[src/rtl/alu_arbiter.sv]
// alu_arbiter: round-robin sharing of one ALU control unit between two requesters.
// Optional watchdog is compiled in when ALU_ARB_TIMEOUT_EN is defined.
module alu_arbiter #(
    parameter int unsigned DATA_W      = 8,
`ifdef ALU_ARB_TIMEOUT_EN
    parameter int unsigned TIMEOUT_CYC = 64,
`endif
    parameter int unsigned RES_W       = 16
) (
    input  logic              clk,
    input  logic              rst,
    input  logic              req0,
    input  logic [1:0]        op0,
    input  logic [DATA_W-1:0] a0,
    input  logic [DATA_W-1:0] b0,
    input  logic              req1,
    input  logic [1:0]        op1,
    input  logic [DATA_W-1:0] a1,
    input  logic [DATA_W-1:0] b1,
    output logic              gnt0,
    output logic              gnt1,
    output logic              done0,
    output logic              done1,
    output logic [RES_W-1:0]  result,
    output logic              err,
    output logic              alu_start,
    output logic [1:0]        alu_sel,
    output logic [DATA_W-1:0] alu_a,
    output logic [DATA_W-1:0] alu_b,
    input  logic              alu_finish,
    input  logic [RES_W-1:0]  alu_result
);

    typedef enum logic [2:0] {
        S_IDLE,
        S_ISSUE,
        S_WAIT_BUSY,
        S_WAIT_DONE,
        S_RESP
    } state_e;

    state_e              state_q, state_d;
    logic                last_q, last_d;  // last-served requester, doubles as current owner
    logic [1:0]          sel_q, sel_d;
    logic [DATA_W-1:0]   a_q, a_d;
    logic [DATA_W-1:0]   b_q, b_d;
    logic [RES_W-1:0]    res_q, res_d;
    logic                win;
    logic                expired;

`ifdef ALU_ARB_TIMEOUT_EN
    localparam int unsigned CNT_W = $clog2(TIMEOUT_CYC + 1);
    logic [CNT_W-1:0]    cnt_q, cnt_d;
    logic                err_q, err_d;
    logic                waiting;
    logic                timeout_hit;

    // Leave on the edge at which the count would reach TIMEOUT_CYC.
    assign expired     = (cnt_q == CNT_W'(TIMEOUT_CYC - 1));
    assign waiting     = (state_q == S_WAIT_BUSY) || (state_q == S_WAIT_DONE);
    assign timeout_hit = expired &&
                         (((state_q == S_WAIT_BUSY) && alu_finish) ||
                          ((state_q == S_WAIT_DONE) && !alu_finish));

    always_comb begin
        cnt_d = cnt_q;
        err_d = err_q;
        if (state_q == S_ISSUE) begin
            cnt_d = '0;
        end else if (waiting) begin
            cnt_d = cnt_q + 1'b1;
            err_d = timeout_hit;
        end
    end

    always_ff @(posedge clk or posedge rst) begin
        if (rst) begin
            cnt_q <= '0;
            err_q <= 1'b0;
        end else begin
            cnt_q <= cnt_d;
            err_q <= err_d;
        end
    end

    assign err = (state_q == S_RESP) && err_q;
`else
    assign expired = 1'b0;
    assign err     = 1'b0;
`endif

    // Both requesting: the one not served last; otherwise whichever is asking.
    assign win = (req0 && req1) ? ~last_q : req1;

    always_comb begin
        state_d = state_q;
        last_d  = last_q;
        sel_d   = sel_q;
        a_d     = a_q;
        b_d     = b_q;
        res_d   = res_q;
        unique case (state_q)
            S_IDLE: begin
                if (req0 || req1) begin
                    last_d  = win;
                    sel_d   = win ? op1 : op0;
                    a_d     = win ? a1 : a0;
                    b_d     = win ? b1 : b0;
                    state_d = S_ISSUE;
                end
            end
            S_ISSUE: state_d = S_WAIT_BUSY;
            S_WAIT_BUSY: begin
                if (!alu_finish) begin
                    state_d = S_WAIT_DONE;
                end else if (expired) begin
                    res_d   = '0;
                    state_d = S_RESP;
                end
            end
            S_WAIT_DONE: begin
                if (alu_finish) begin
                    res_d   = alu_result;
                    state_d = S_RESP;
                end else if (expired) begin
                    res_d   = '0;
                    state_d = S_RESP;
                end
            end
            S_RESP:  state_d = S_IDLE;
            default: state_d = S_IDLE;
        endcase
    end

    always_ff @(posedge clk or posedge rst) begin
        if (rst) begin
            state_q <= S_IDLE;
            last_q  <= 1'b1;
            sel_q   <= '0;
            a_q     <= '0;
            b_q     <= '0;
            res_q   <= '0;
        end else begin
            state_q <= state_d;
            last_q  <= last_d;
            sel_q   <= sel_d;
            a_q     <= a_d;
            b_q     <= b_d;
            res_q   <= res_d;
        end
    end

    assign gnt0      = (state_q != S_IDLE) && !last_q;
    assign gnt1      = (state_q != S_IDLE) && last_q;
    assign done0     = (state_q == S_RESP) && !last_q;
    assign done1     = (state_q == S_RESP) && last_q;
    assign alu_start = (state_q == S_ISSUE);
    assign alu_sel   = sel_q;
    assign alu_a     = a_q;
    assign alu_b     = b_q;
    assign result    = res_q;

endmodule

[config.mk]
export PLATFORM = asap7
export DESIGN_NAME = alu_arbiter
export DESIGN_NICKNAME = d
export VERILOG_FILES = /design/src/rtl/alu_arbiter.sv
export SDC_FILE = /design/constraint.sdc
export NUM_CORES = 1
export LEC_CHECK = 0
export ABC_AREA = 0
export ABC_CLOCK_PERIOD_IN_PS = 240
export BUFFER_PORTS_ARGS = -buffer_cell BUFx4_ASAP7_75t_R
export CAP_MARGIN = 40
export CORE_MARGIN = 1
export CORE_UTILIZATION = 45
export CORNER = BC
export DETAILED_ROUTE_END_ITERATION = 6
export GPL_ROUTABILITY_DRIVEN = 0
export GPL_TIMING_DRIVEN = 0
export MAX_ROUTING_LAYER = M5
export PLACE_DENSITY = 0.79
export SETUP_SLACK_MARGIN = 50.0
export SYNTH_ARGS = -nofsm -noshare
export SYNTH_HDL_FRONTEND = slang
export SYNTH_SLANG_ARGS = --single-unit
[constraint.sdc]
# times in ps, capacitances in fF
create_clock -name clk -period 240 [get_ports clk]
set_input_delay 12 -clock clk [delete_from_list [all_inputs] [get_ports clk]]
set_output_delay 12 -clock clk [all_outputs]
set_load 5 [all_outputs]
==> out/metrics.csv, run 1 <==
stage,metric,value,unit
run_status,status,"finished, final reports clean",
yosys,netlist_instances,228,
floorplan,die_w,10.7,um
timing,setup_tns,0,ps
critical_path,worstPathArrival,176,ps
critical_path,worstPathRequired,228,ps
critical_path,worstSetupPathType,reg2out,
timing,hold_violations,0,
place,dpl.hpwl,612,um
global_routing,grt_overflow_total,0,
floorplan,core-area,71.9,sq um
yosys,synth-seq-cells,38,
clocking,htreeDepth,2,
timing,period_needed,188,ps
global_routing,grt_max_degree,21,
final_layout,ff_latch_area,14.4,sq um
routing,drtPass1Iterations,3,
final_layout,fin_nets,432,
global_routing,grt_use_total,11.5,%
floorplan,initial_utilization,46.9,%
final_layout,multi_input_area,15.2,sq um
power,p_leak,0.0250,uW
routing,via_count,2736,
global_routing,first_global_vias,2837,
timing,clock_skew,2.76,ps
floorplan,die_area,114,sq um
job,max_cap_viol_count,0,
clocking,numCtsBuffers,5,
clocking,clock-sinks,38,
yosys,yosys_warnings,1,
critical_path,startpoint_type,flop,
yosys,synthTopCellsByArea,"DFFASRHQNx1 (43%), OA211x2 (12%), OA31x2 (12%)",
timing,fmax,5.32,GHz
yosys,synth_area,33.7,sq um
clocking,cts.reportedPaths.clkPinSlew,27,ps
hold_path,hold_path_class,in2async,
routing,wl_per_cell,1.79,um
routing,wirelength,784,um
power,powerDensity,35200,nW/um^2
place,placed_area,47.1,sq um
critical_path,critPathMaxFanout,10,
floorplan,rows,31,
timing,fin_crit_sh,78.3,%
yosys,synth_cell_types,25,
yosys,syn_area_per_cell,0.148,sq um
floorplan,dieHeight,10.7,um
clocking,cts_buffer_depth,2,
routing,drtIter0Drc,49,
yosys,yosysSeqAreaShare,42.7,%
routing,drc_errors,0,
yosys,synth_top_area_share,42.7,%
clocking,clk_latency,37,ps
final_layout,drive_gt1_share,56.6,%
place,io_buffers,95,
routing,viasPerCell,6.25,
timing,finalSetupViolations,0,
critical_path,end_kind,primary output,
timing,maxSlewHeadroom,59.2,%
timing,final_max_slew_viol_count,0,
floorplan,pin_count,97,
global_routing,grt_pass1_wl,1280,um
routing,ant_nets,0,
clocking,tritoncts,done,
timing,worstMarginPinSlew,131,ps
yosys,synth_top_cell_by_area,DFFASRHQNx1,
power,peakVddDrop,6.42,mV
final_layout,num_antenna_cells,0,
clocking,cts_root_buf,BUFx2,
final_layout,syn_to_final_growth,44.0,%
final_layout,final_area,48.5,sq um
final_layout,fill_cells,414,
timing,rsz0062_at_grt,yes,
metal layers:
layer | GRT usage (%) | routed length [um]
M2 | 17.8 | 258
M3 | 18.7 | 402
M4 | 3.61 | 85
M5 | 2.63 | 38
M6 | - | 0
M7 | - | 0
power by group:
group | internal (uW) | leakage, uW | switching [uW]
clock | 41.0 | 0.000353 | 78.0
sequential | 428 | 0.00461 | 39.7
combinational | 566 | 0.0201 | 557
total | 1040 | 0.0250 | 674
synth_stat cells, drive strengths merged:
cell type / n
OR2: 1
OA31: 18
BUF: 23
AND2: 1
DFFASRHQN: 38
OA21: 17
OR3: 2
OAI21: 1
OA211: 36
NAND2: 3
OR5: 16
INV: 43
AND4: 2
TIEHI: 1
AO21: 19
AND3: 4
TIELO: 1
NOR2: 2
stage by stage:
step           power, uW  setup slack [ps]  instances  hold slack (ps)  utilization (%)
6_report            1710              52.2        438             5.21             67.5
5_1_grt             1770              47.3        438             8.38             67.5
4_1_cts             1710              45.1        437             7.04             67.4
3_5_place_dp        1570              65.8        423             40.5             65.5
3_3_place_gp        1550              66.7        422             40.4             65.2
2_1_floorplan       1250              87.2        265             21.7                -
worst max-delay path: stages, from the launching register on:
cell and delay [ps]:
DFFASRHQNx1 48, AND3x4 25, BUFx4f 17, INVx2 9, AND2x2 15, BUFx4 20
placed cells by master (no fill, tap or decap), types with 2 or more instances in the layout:
cell / n
OR3x1: 2
AND3x1: 3
OA21x2: 17
BUFx12f: 2
OA211x2: 36
INVx1: 40
AND4x1: 2
BUFx4f: 5
BUFx2: 19
TIEHIx1: 38
NAND2x2: 2
BUFx4: 94
BUFx3: 10
AO21x1: 19
BUFx6f: 3
DFFASRHQNx1: 38
INVx3: 2
NOR2x1: 2
OR5x1: 16
OA31x2: 18
state kept, by name (all words and copies together) (netlist names):
register / flops
alu_b: 8
last_q: 1
result: 16
state_q: 3
alu_a: 8
alu_sel: 2
kinds of logic (layout without fill, tap and decap cells):
kind of cell | Yosys count | in the layout | synth area share (%)
flip-flops | 38 | 38 | 42.7
AO/OA/AOI/OAI | 91 | 91 | 34.6
buffers and inverters | 66 | 177 | 12.3
AND/OR/NAND/NOR | 31 | 31 | 10.2
other | 2 | 39 | 0.260
final cells by class:
class                      count  share of cell area, %
multi-input combinational    122                   31.3
sequential                    38                   29.7
timing repair buffer         103                   21.8
buffer                        23                   4.78
inverter                      43                   4.06
tap                           62                   3.72
tie                           39                   3.51
clock buffer                   7                   1.05
clock inverter                 1                  0.150
worst paths after layout:
check | to | startpoint | depth (start not counted) | slack [ps]
hold reg to reg | result[5]$_DFFE_PP0P_ | result[5]$_DFFE_PP0P_ | 2 | 49
setup / recovery | gnt0 | state_q[2]$_DFFE_PP0P_ | 5 | 52
hold / removal | result[11]$_DFFE_PP0P_ | rst | 2 | 5
setup reg to reg | alu_b[7]$_DFFE_PP0P_ | state_q[2]$_DFFE_PP0P_ | 5 | 69
max in group asynchronous | last_q$_DFFE_PP1P_ | rst | 3 | 164
min in group clk | state_q[0]$_DFFE_PP0P_ | alu_finish | 4 | 11
repair_timing:
action | 4_1_cts | 5_1_grt
pin swaps | 1 | 0
endpoints found under the setup margin | 4 | 3
hold endpoints to repair | 1 | 0
gates cloned | 0 | 0
setup buffers | 5 | 1
hold buffers | 1 | 0
gates resized for setup | 6 | 3
(Power assumes the default switching activity.)
==> inputs of run 2 (changes only) <==
--- a/config.mk
+++ b/config.mk
@@ -6,7 +6,7 @@
 export NUM_CORES = 1
 export LEC_CHECK = 0
 export ABC_AREA = 0
-export ABC_CLOCK_PERIOD_IN_PS = 240
+export ABC_CLOCK_PERIOD_IN_PS = 170
 export BUFFER_PORTS_ARGS = -buffer_cell BUFx4_ASAP7_75t_R
 export CAP_MARGIN = 40
 export CORE_MARGIN = 1
@@ -16,7 +16,7 @@
 export GPL_ROUTABILITY_DRIVEN = 0
 export GPL_TIMING_DRIVEN = 0
 export MAX_ROUTING_LAYER = M5
-export PLACE_DENSITY = 0.79
+export PLACE_DENSITY = 0.82
 export SETUP_SLACK_MARGIN = 50.0
 export SYNTH_ARGS = -nofsm -noshare
 export SYNTH_HDL_FRONTEND = slang
==> constraint.sdc (replaced) <==
# times in ps, capacitances in fF
create_clock -name clk -period 170 [get_ports clk]
set_input_delay 8.5 -clock clk [delete_from_list [all_inputs] [get_ports clk]]
set_output_delay 8.5 -clock clk [all_outputs]
set_load 5 [all_outputs]
==> run 2 against run 1 <==
Effect of this change:
- die area is the same
- count of clock-buffer cells in the layout is the same
- combinational power grew 89%
- utilization grew 9.5 points
- largest cell class is now non-clock buffers
- the run now ends with negative setup slack unresolved
- final area grew 14%
==> out/metrics.csv, run 2 (synthesized netlist as in run 1, its figures left out) <==
stage,metric,value,unit
critical_path,crit_buf_inv,4,
critical_path,crit_end,gnt0,
power,peakVddDrop,13.1,mV
timing,finalHoldWorstSlack,4.37,ps
critical_path,path_depth,6,
floorplan,die_area,114,sq um
critical_path,crit_start,state_q[0]$_DFFE_PP0P_,
critical_path,critPathMaxFanout,4,
routing,drtPass1Iterations,4,
global_routing,grt_use_m4,3.10,%
routing,via_count,3010,
final_layout,syn_to_final_growth,64.2,%
final_layout,fin_util,77.0,%
critical_path,path_delay_family,buffers and inverters,
critical_path,reg2reg_depth,7,
routing,viasPerCell,6.28,
global_routing,grt_pass1_wl,1370,um
timing,final_max_slew_viol_count,0,
run_status,failed_checks,negative setup slack,
run_status,status,finished with violations,
clocking,clock-sinks,38,
floorplan,pin_count,97,
place,dpl.hpwl,618,um
floorplan,initial_utilization,46.9,%
final_layout,largest_reg_flops,16,
critical_path,slowest_delay,46,ps
final_layout,fin_nets,473,
floorplan,dieHeight,10.7,um
global_routing,gr-usage-m2,19.7,%
critical_path,worstPathRequired,162,ps
power,p_leak,0.0326,uW
clocking,clk_latency,40,ps
global_routing,first_global_vias,2983,
timing,hold_violations,0,
final_layout,final_cell_mix,"BUFx6f (57), BUFx4 (56), BUFx3 (39)",
timing,clock_skew,3.60,ps
critical_path,reg2reg_from,state_q[0]$_DFFE_PP0P_,
critical_path,end_kind,primary output,
global_routing,m3_usage,19.9,%
timing,rsz0062_at_grt,yes,
critical_path,worstSetupPathType,reg2out,
routing,wl_per_cell,1.80,um
routing,ant_nets,0,
global_routing,grt_max_degree,22,
routing,drc_errors,0,
routing,drtIter0Drc,72,
global_routing,grt_most_used_layer,M3,
timing,period_needed,178,ps
final_layout,num_antenna_cells,0,
global_routing,grt_overflow_total,0,
clocking,cts_buffer_depth,2,
timing,fmax,5.60,GHz
final_layout,drive_gt1_share,65.2,%
timing,finalSetupViolations,23,
floorplan,rows,31,
hold_path,hold_path_class,in2reg,
floorplan,die_w,10.7,um
power,powerDensity,54700,nW/um^2
clocking,cts.reportedPaths.clkPinSlew,27,ps
critical_path,crit_path_top_delay_cell,DFFASRHQNx1,
job,max_cap_viol_count,0,
clocking,tritoncts,done,
critical_path,worstPathArrival,170,ps
global_routing,grt_use_total,12.3,%
timing,maxSlewHeadroom,62.5,%
routing,wirelength,863,um
critical_path,startpoint_type,flop,
final_layout,final_common_cell,BUFx6f,
place,io_buffers,95,
clocking,numCtsBuffers,5,
critical_path,rrSetupSlack,-4,ps
timing,worstMarginPinSlew,120,ps
clocking,htreeDepth,2,
clocking,cts_root_buf,BUFx2,
floorplan,core-area,71.9,sq um
timing,postLayoutSetupSlackWorst,-8.48,ps
critical_path,cpMostUsedCell,BUFx6f,
critical_path,r2r-end,alu_b[6]$_DFFE_PP0P_,
critical_path,crit_chain,BUFx3 -> AND3x4 -> BUFx6f -> INVx4 -> AND2x4 -> BUFx6f,
timing,fin_crit_sh,105,%
[run 2: cell type report]
type	count	area (sq um)
fill	333	16.5
timing repair buffer	144	16.4
multi-input combinational	122	15.3
sequential	38	14.4
buffer	23	2.62
inverter	43	2.23
tap	62	1.81
tie	39	1.71
clock buffer	7	0.773
clock inverter	1	0.0875
[run 2: what timing repair did]
action,4_1_cts,5_1_grt
gates resized for setup,100,30
gates cloned,2,0
setup buffers,29,15
pin swaps,16,17
hold endpoints to repair,10,0
endpoints found under the setup margin,77,77
hold buffers,2,0
[run 2: worst min path at each step]
stage / startpoint / to / cells past startpoint
3_5_place_dp: alu_finish / state_q[0]$_DFFE_PP0P_ / 3
6_report: alu_finish / state_q[0]$_DFFE_PP0P_ / 4
2_1_floorplan: alu_finish / state_q[0]$_DFFE_PP0P_ / 2
4_1_cts: alu_finish / state_q[0]$_DFFE_PP0P_ / 4
5_1_grt: alu_finish / state_q[0]$_DFFE_PP0P_ / 4
3_3_place_gp: alu_finish / state_q[0]$_DFFE_PP0P_ / 3
[run 2: tightest hold or removal path, stage by stage]
cell and delay, ps:
BUFx2 10, BUFx4 17, NOR2x1 6, OA21x2 16
[run 2: power by group]
| group | switching, uW | internal, uW |
|---|---|---|
| registers | 73.0 | 604 |
| logic | 921 | 1200 |
| clock network | 118 | 110 |
[run 2: stage by stage]
step                      power, uW  instances  setup slack (ps)  cell area [sq um]  TNS, ps
after CTS                      2840        464             -7.67               53.2    -57.4
after global routing           3110        479             -13.8               55.3     -191
after global placement         2190        422             0.901               46.9        0
after floorplan                1770        265              17.3               35.4        0
final                          3030        479             -8.48               55.3    -67.4
after detailed placement       2210        423             0.867               47.1        0
[run 2: layer usage]
| layer | wire [um] | vias up | share of wire, % |
|---|---|---|---|
| M3 | 438 | 213 | 51 |
| M4 | 78 | 49 | 9.0 |
| M6 | 0 | 0 | 0 |
| M5 | 42 | 0 | 4.9 |
| M1 | - | 1155 | - |
| M2 | 303 | 1593 | 35 |
| M7 | 0 | - | 0 |
==> inputs of run 3 (changes only) <==
--- a/config.mk
+++ b/config.mk
@@ -12,10 +12,10 @@
 export CORE_MARGIN = 1
 export CORE_UTILIZATION = 45
 export CORNER = BC
+export CTS_BUF_LIST = BUFx16f_ASAP7_75t_R
 export DETAILED_ROUTE_END_ITERATION = 6
 export GPL_ROUTABILITY_DRIVEN = 0
 export GPL_TIMING_DRIVEN = 0
-export MAX_ROUTING_LAYER = M5
 export PLACE_DENSITY = 0.82
 export SETUP_SLACK_MARGIN = 50.0
 export SYNTH_ARGS = -nofsm -noshare
==> constraint.sdc (replaced) <==
# times in ps, capacitances in fF
create_clock -name clk -period 170 [get_ports clk]
set_input_delay 34 -clock clk [delete_from_list [all_inputs] [get_ports clk]]
set_output_delay 34 -clock clk [all_outputs]
set_load 5 [all_outputs]
==> run 3 against run 2 <==
Effect of this change:
- the run still ends with negative setup slack unresolved
- utilization increased by 3.2 points
- first-iteration DRC count decreased by 9.7%
- wire length is 2.2% higher
- die area stayed put
- clock power rose by 77%
- maximum frequency decreased by 5.4%
- register-to-register slack lost 9.5 ps
- critical endpoint unchanged
- largest cell class unchanged
- clock skew down 1.8 ps
==> out/metrics.csv, run 3 (synthesized netlist as in run 1, its figures left out) <==
stage,metric,value,unit
critical_path,r2r-end,alu_b[0]$_DFFE_PP0P_,
clocking,clock-sinks,38,
power,p_leak,0.0349,uW
timing,final_max_slew_viol_count,0,
final_layout,fin_nets,484,
final_layout,ff_latch_area,14.4,sq um
timing,rsz0062_at_grt,yes,
final_layout,syn_to_final_growth,71.0,%
critical_path,slowest_delay,49,ps
floorplan,core-area,71.9,sq um
place,io_buffers,95,
critical_path,reg2reg_depth,8,
clocking,clk_latency,31,ps
critical_path,worstPathArrival,155,ps
timing,worstMarginPinSlew,141,ps
global_routing,grt_use_m4,4.33,%
run_status,failed_checks,negative setup slack,
final_layout,fin_cells,489,
routing,m4_length,103,um
floorplan,initial_utilization,46.9,%
clocking,cts.reportedPaths.clkPinSlew,8,ps
power,peakVddDrop,14.4,mV
global_routing,first_global_vias,2959,
global_routing,gr-usage-m2,19.3,%
critical_path,worstPathRequired,136,ps
place,dpl.hpwl,609,um
final_layout,final_cell_mix,"BUFx4 (56), BUFx6f (54), BUFx3 (49)",
timing,hold_violations,0,
final_layout,num_antenna_cells,0,
timing,fmax,5.30,GHz
power,powerDensity,58100,nW/um^2
critical_path,reg2reg_from,state_q[2]$_DFFE_PP0P_,
timing,finalHoldWorstSlack,30.2,ps
timing,fin_crit_sh,111,%
global_routing,m3_usage,19.6,%
critical_path,path_depth,5,
timing,finalSetupViolations,41,
clocking,cts_root_buf,BUFx16f,
critical_path,crit_chain,AND3x4 -> BUFx6f -> INVx4 -> AND2x4 -> BUFx6f,
global_routing,grt_pass1_wl,1390,um
global_routing,grt_overflow_total,0,
routing,drtPass1Iterations,3,
final_layout,largest_reg_flops,16,
timing,period_needed,189,ps
critical_path,path_delay_family,flip-flops,
timing,maxSlewHeadroom,55.8,%
floorplan,die_w,10.7,um
global_routing,grt_max_degree,39,
clocking,numCtsBuffers,5,
final_layout,final_common_cell,BUFx4,
floorplan,die_area,114,sq um
routing,via_count,3026,
floorplan,rows,31,
final_layout,fin_util,80.2,%
routing,wirelength,882,um
critical_path,crit_path_top_delay_cell,DFFASRHQNx1,
floorplan,pin_count,97,
global_routing,grt_use_total,9.43,%
critical_path,critPathMaxFanout,4,
timing,postLayoutSetupSlackWorst,-18.6,ps
critical_path,startpoint_type,flop,
critical_path,crit_buf_inv,3,
routing,wl_per_cell,1.80,um
timing,setup_tns,-358,ps
place,dp_slack,-16.9,ps
clocking,htreeDepth,2,
routing,m2Wirelength,287,um
final_layout,multi_input_area,15.3,sq um
job,max_cap_viol_count,0,
routing,ant_nets,0,
hold_path,hold_path_class,in2reg,
critical_path,cpMostUsedCell,BUFx6f,
global_routing,grt_most_used_layer,M3,
routing,viasPerCell,6.19,
final_layout,drive_gt1_share,66.0,%
hold_path,min_to,state_q[0]$_DFFE_PP0P_,
routing,drc_errors,0,
routing,drtIter0Drc,65,
timing,clock_skew,1.75,ps
clocking,cts_buffer_depth,2,
clocking,tritoncts,done,
hold_path,worstHoldStart,alu_finish,
routing,wl_m3,453,um
final_layout,fill_cells,325,
critical_path,rrSetupSlack,-14,ps
critical_path,worstSetupPathType,reg2out,
clocking,cts_hold_buffers,0,
floorplan,dieHeight,10.7,um
critical_path,end_kind,primary output,
hold_path,worstHoldPathCells,3,
place,place_inst,422,
run_status,status,finished with violations,
==> run 3: changes by cell type in the layout (fill, tap and decap cells not counted), sizes merged <==
cell / change
BUF: +9
INV: +1
==> run 3: area by class of cell <==
class,count,share of cell area (%)
Inverter,43,3.90
Tap cell,62,3.14
Multi-Input combinational cell,122,26.6
Timing Repair Buffer,155,30.6
Clock buffer,5,2.78
Clock inverter,2,0.152
Sequential cell,38,25.0
Buffer,23,4.88
Tie cell,39,2.96
==> run 3: report_power, final <==
group          internal [uW]  total, uW  leakage [uW]  switching [uW]
sequential               612        690       0.00461            78.1
clock                    270        404       0.00166             134
combinational           1310       2250        0.0287             948
==> run 3: worst reg2reg max path: stages, from the launching register on <==
cell	delay, ps
DFFASRHQNx1	49
AND3x4	25
BUFx6f	15
BUFx3	13
BUFx3	12
BUFx6f	11
BUFx4f	11
AO21x1	12
OA31x2	20
==> run 3: per-layer routing <==
metal / share of wire [%] / up-vias
M7: 0 / -
M6: 0 / 0
M5: 4.2 / 0
M4: 12 / 45
M3: 51 / 200
M2: 33 / 1605
M1: - / 1176
==> run 3: stage by stage <==
stage               power (uW)  area (sq um)
floorplan                 1800          35.9
global placement          2220          47.4
detailed placement        2240          47.4
CTS                       3170          55.5
global route              3430          57.6
finish                    3350          57.6
==> run 3: what timing repair did <==
item                                    in CTS  in global routing
pin swaps                                   25                  1
gates cloned                                 4                  0
gates resized for setup                    110                 18
endpoints found under the setup margin      76                 77
setup buffers                               37                 19
==> run 3: worst max-delay path by stage <==
stage | slack [ps] | endpoint | start
3_5_place_dp | -17 | gnt0 | state_q[2]$_DFFE_PP0P_
6_report | -19 | gnt0 | state_q[2]$_DFFE_PP0P_
2_1_floorplan | 7 | alu_b[0]$_DFFE_PP0P_ | state_q[2]$_DFFE_PP0P_
3_3_place_gp | -16 | gnt0 | state_q[2]$_DFFE_PP0P_
4_1_cts | -18 | gnt0 | state_q[2]$_DFFE_PP0P_
5_1_grt | -21 | gnt0 | state_q[2]$_DFFE_PP0P_
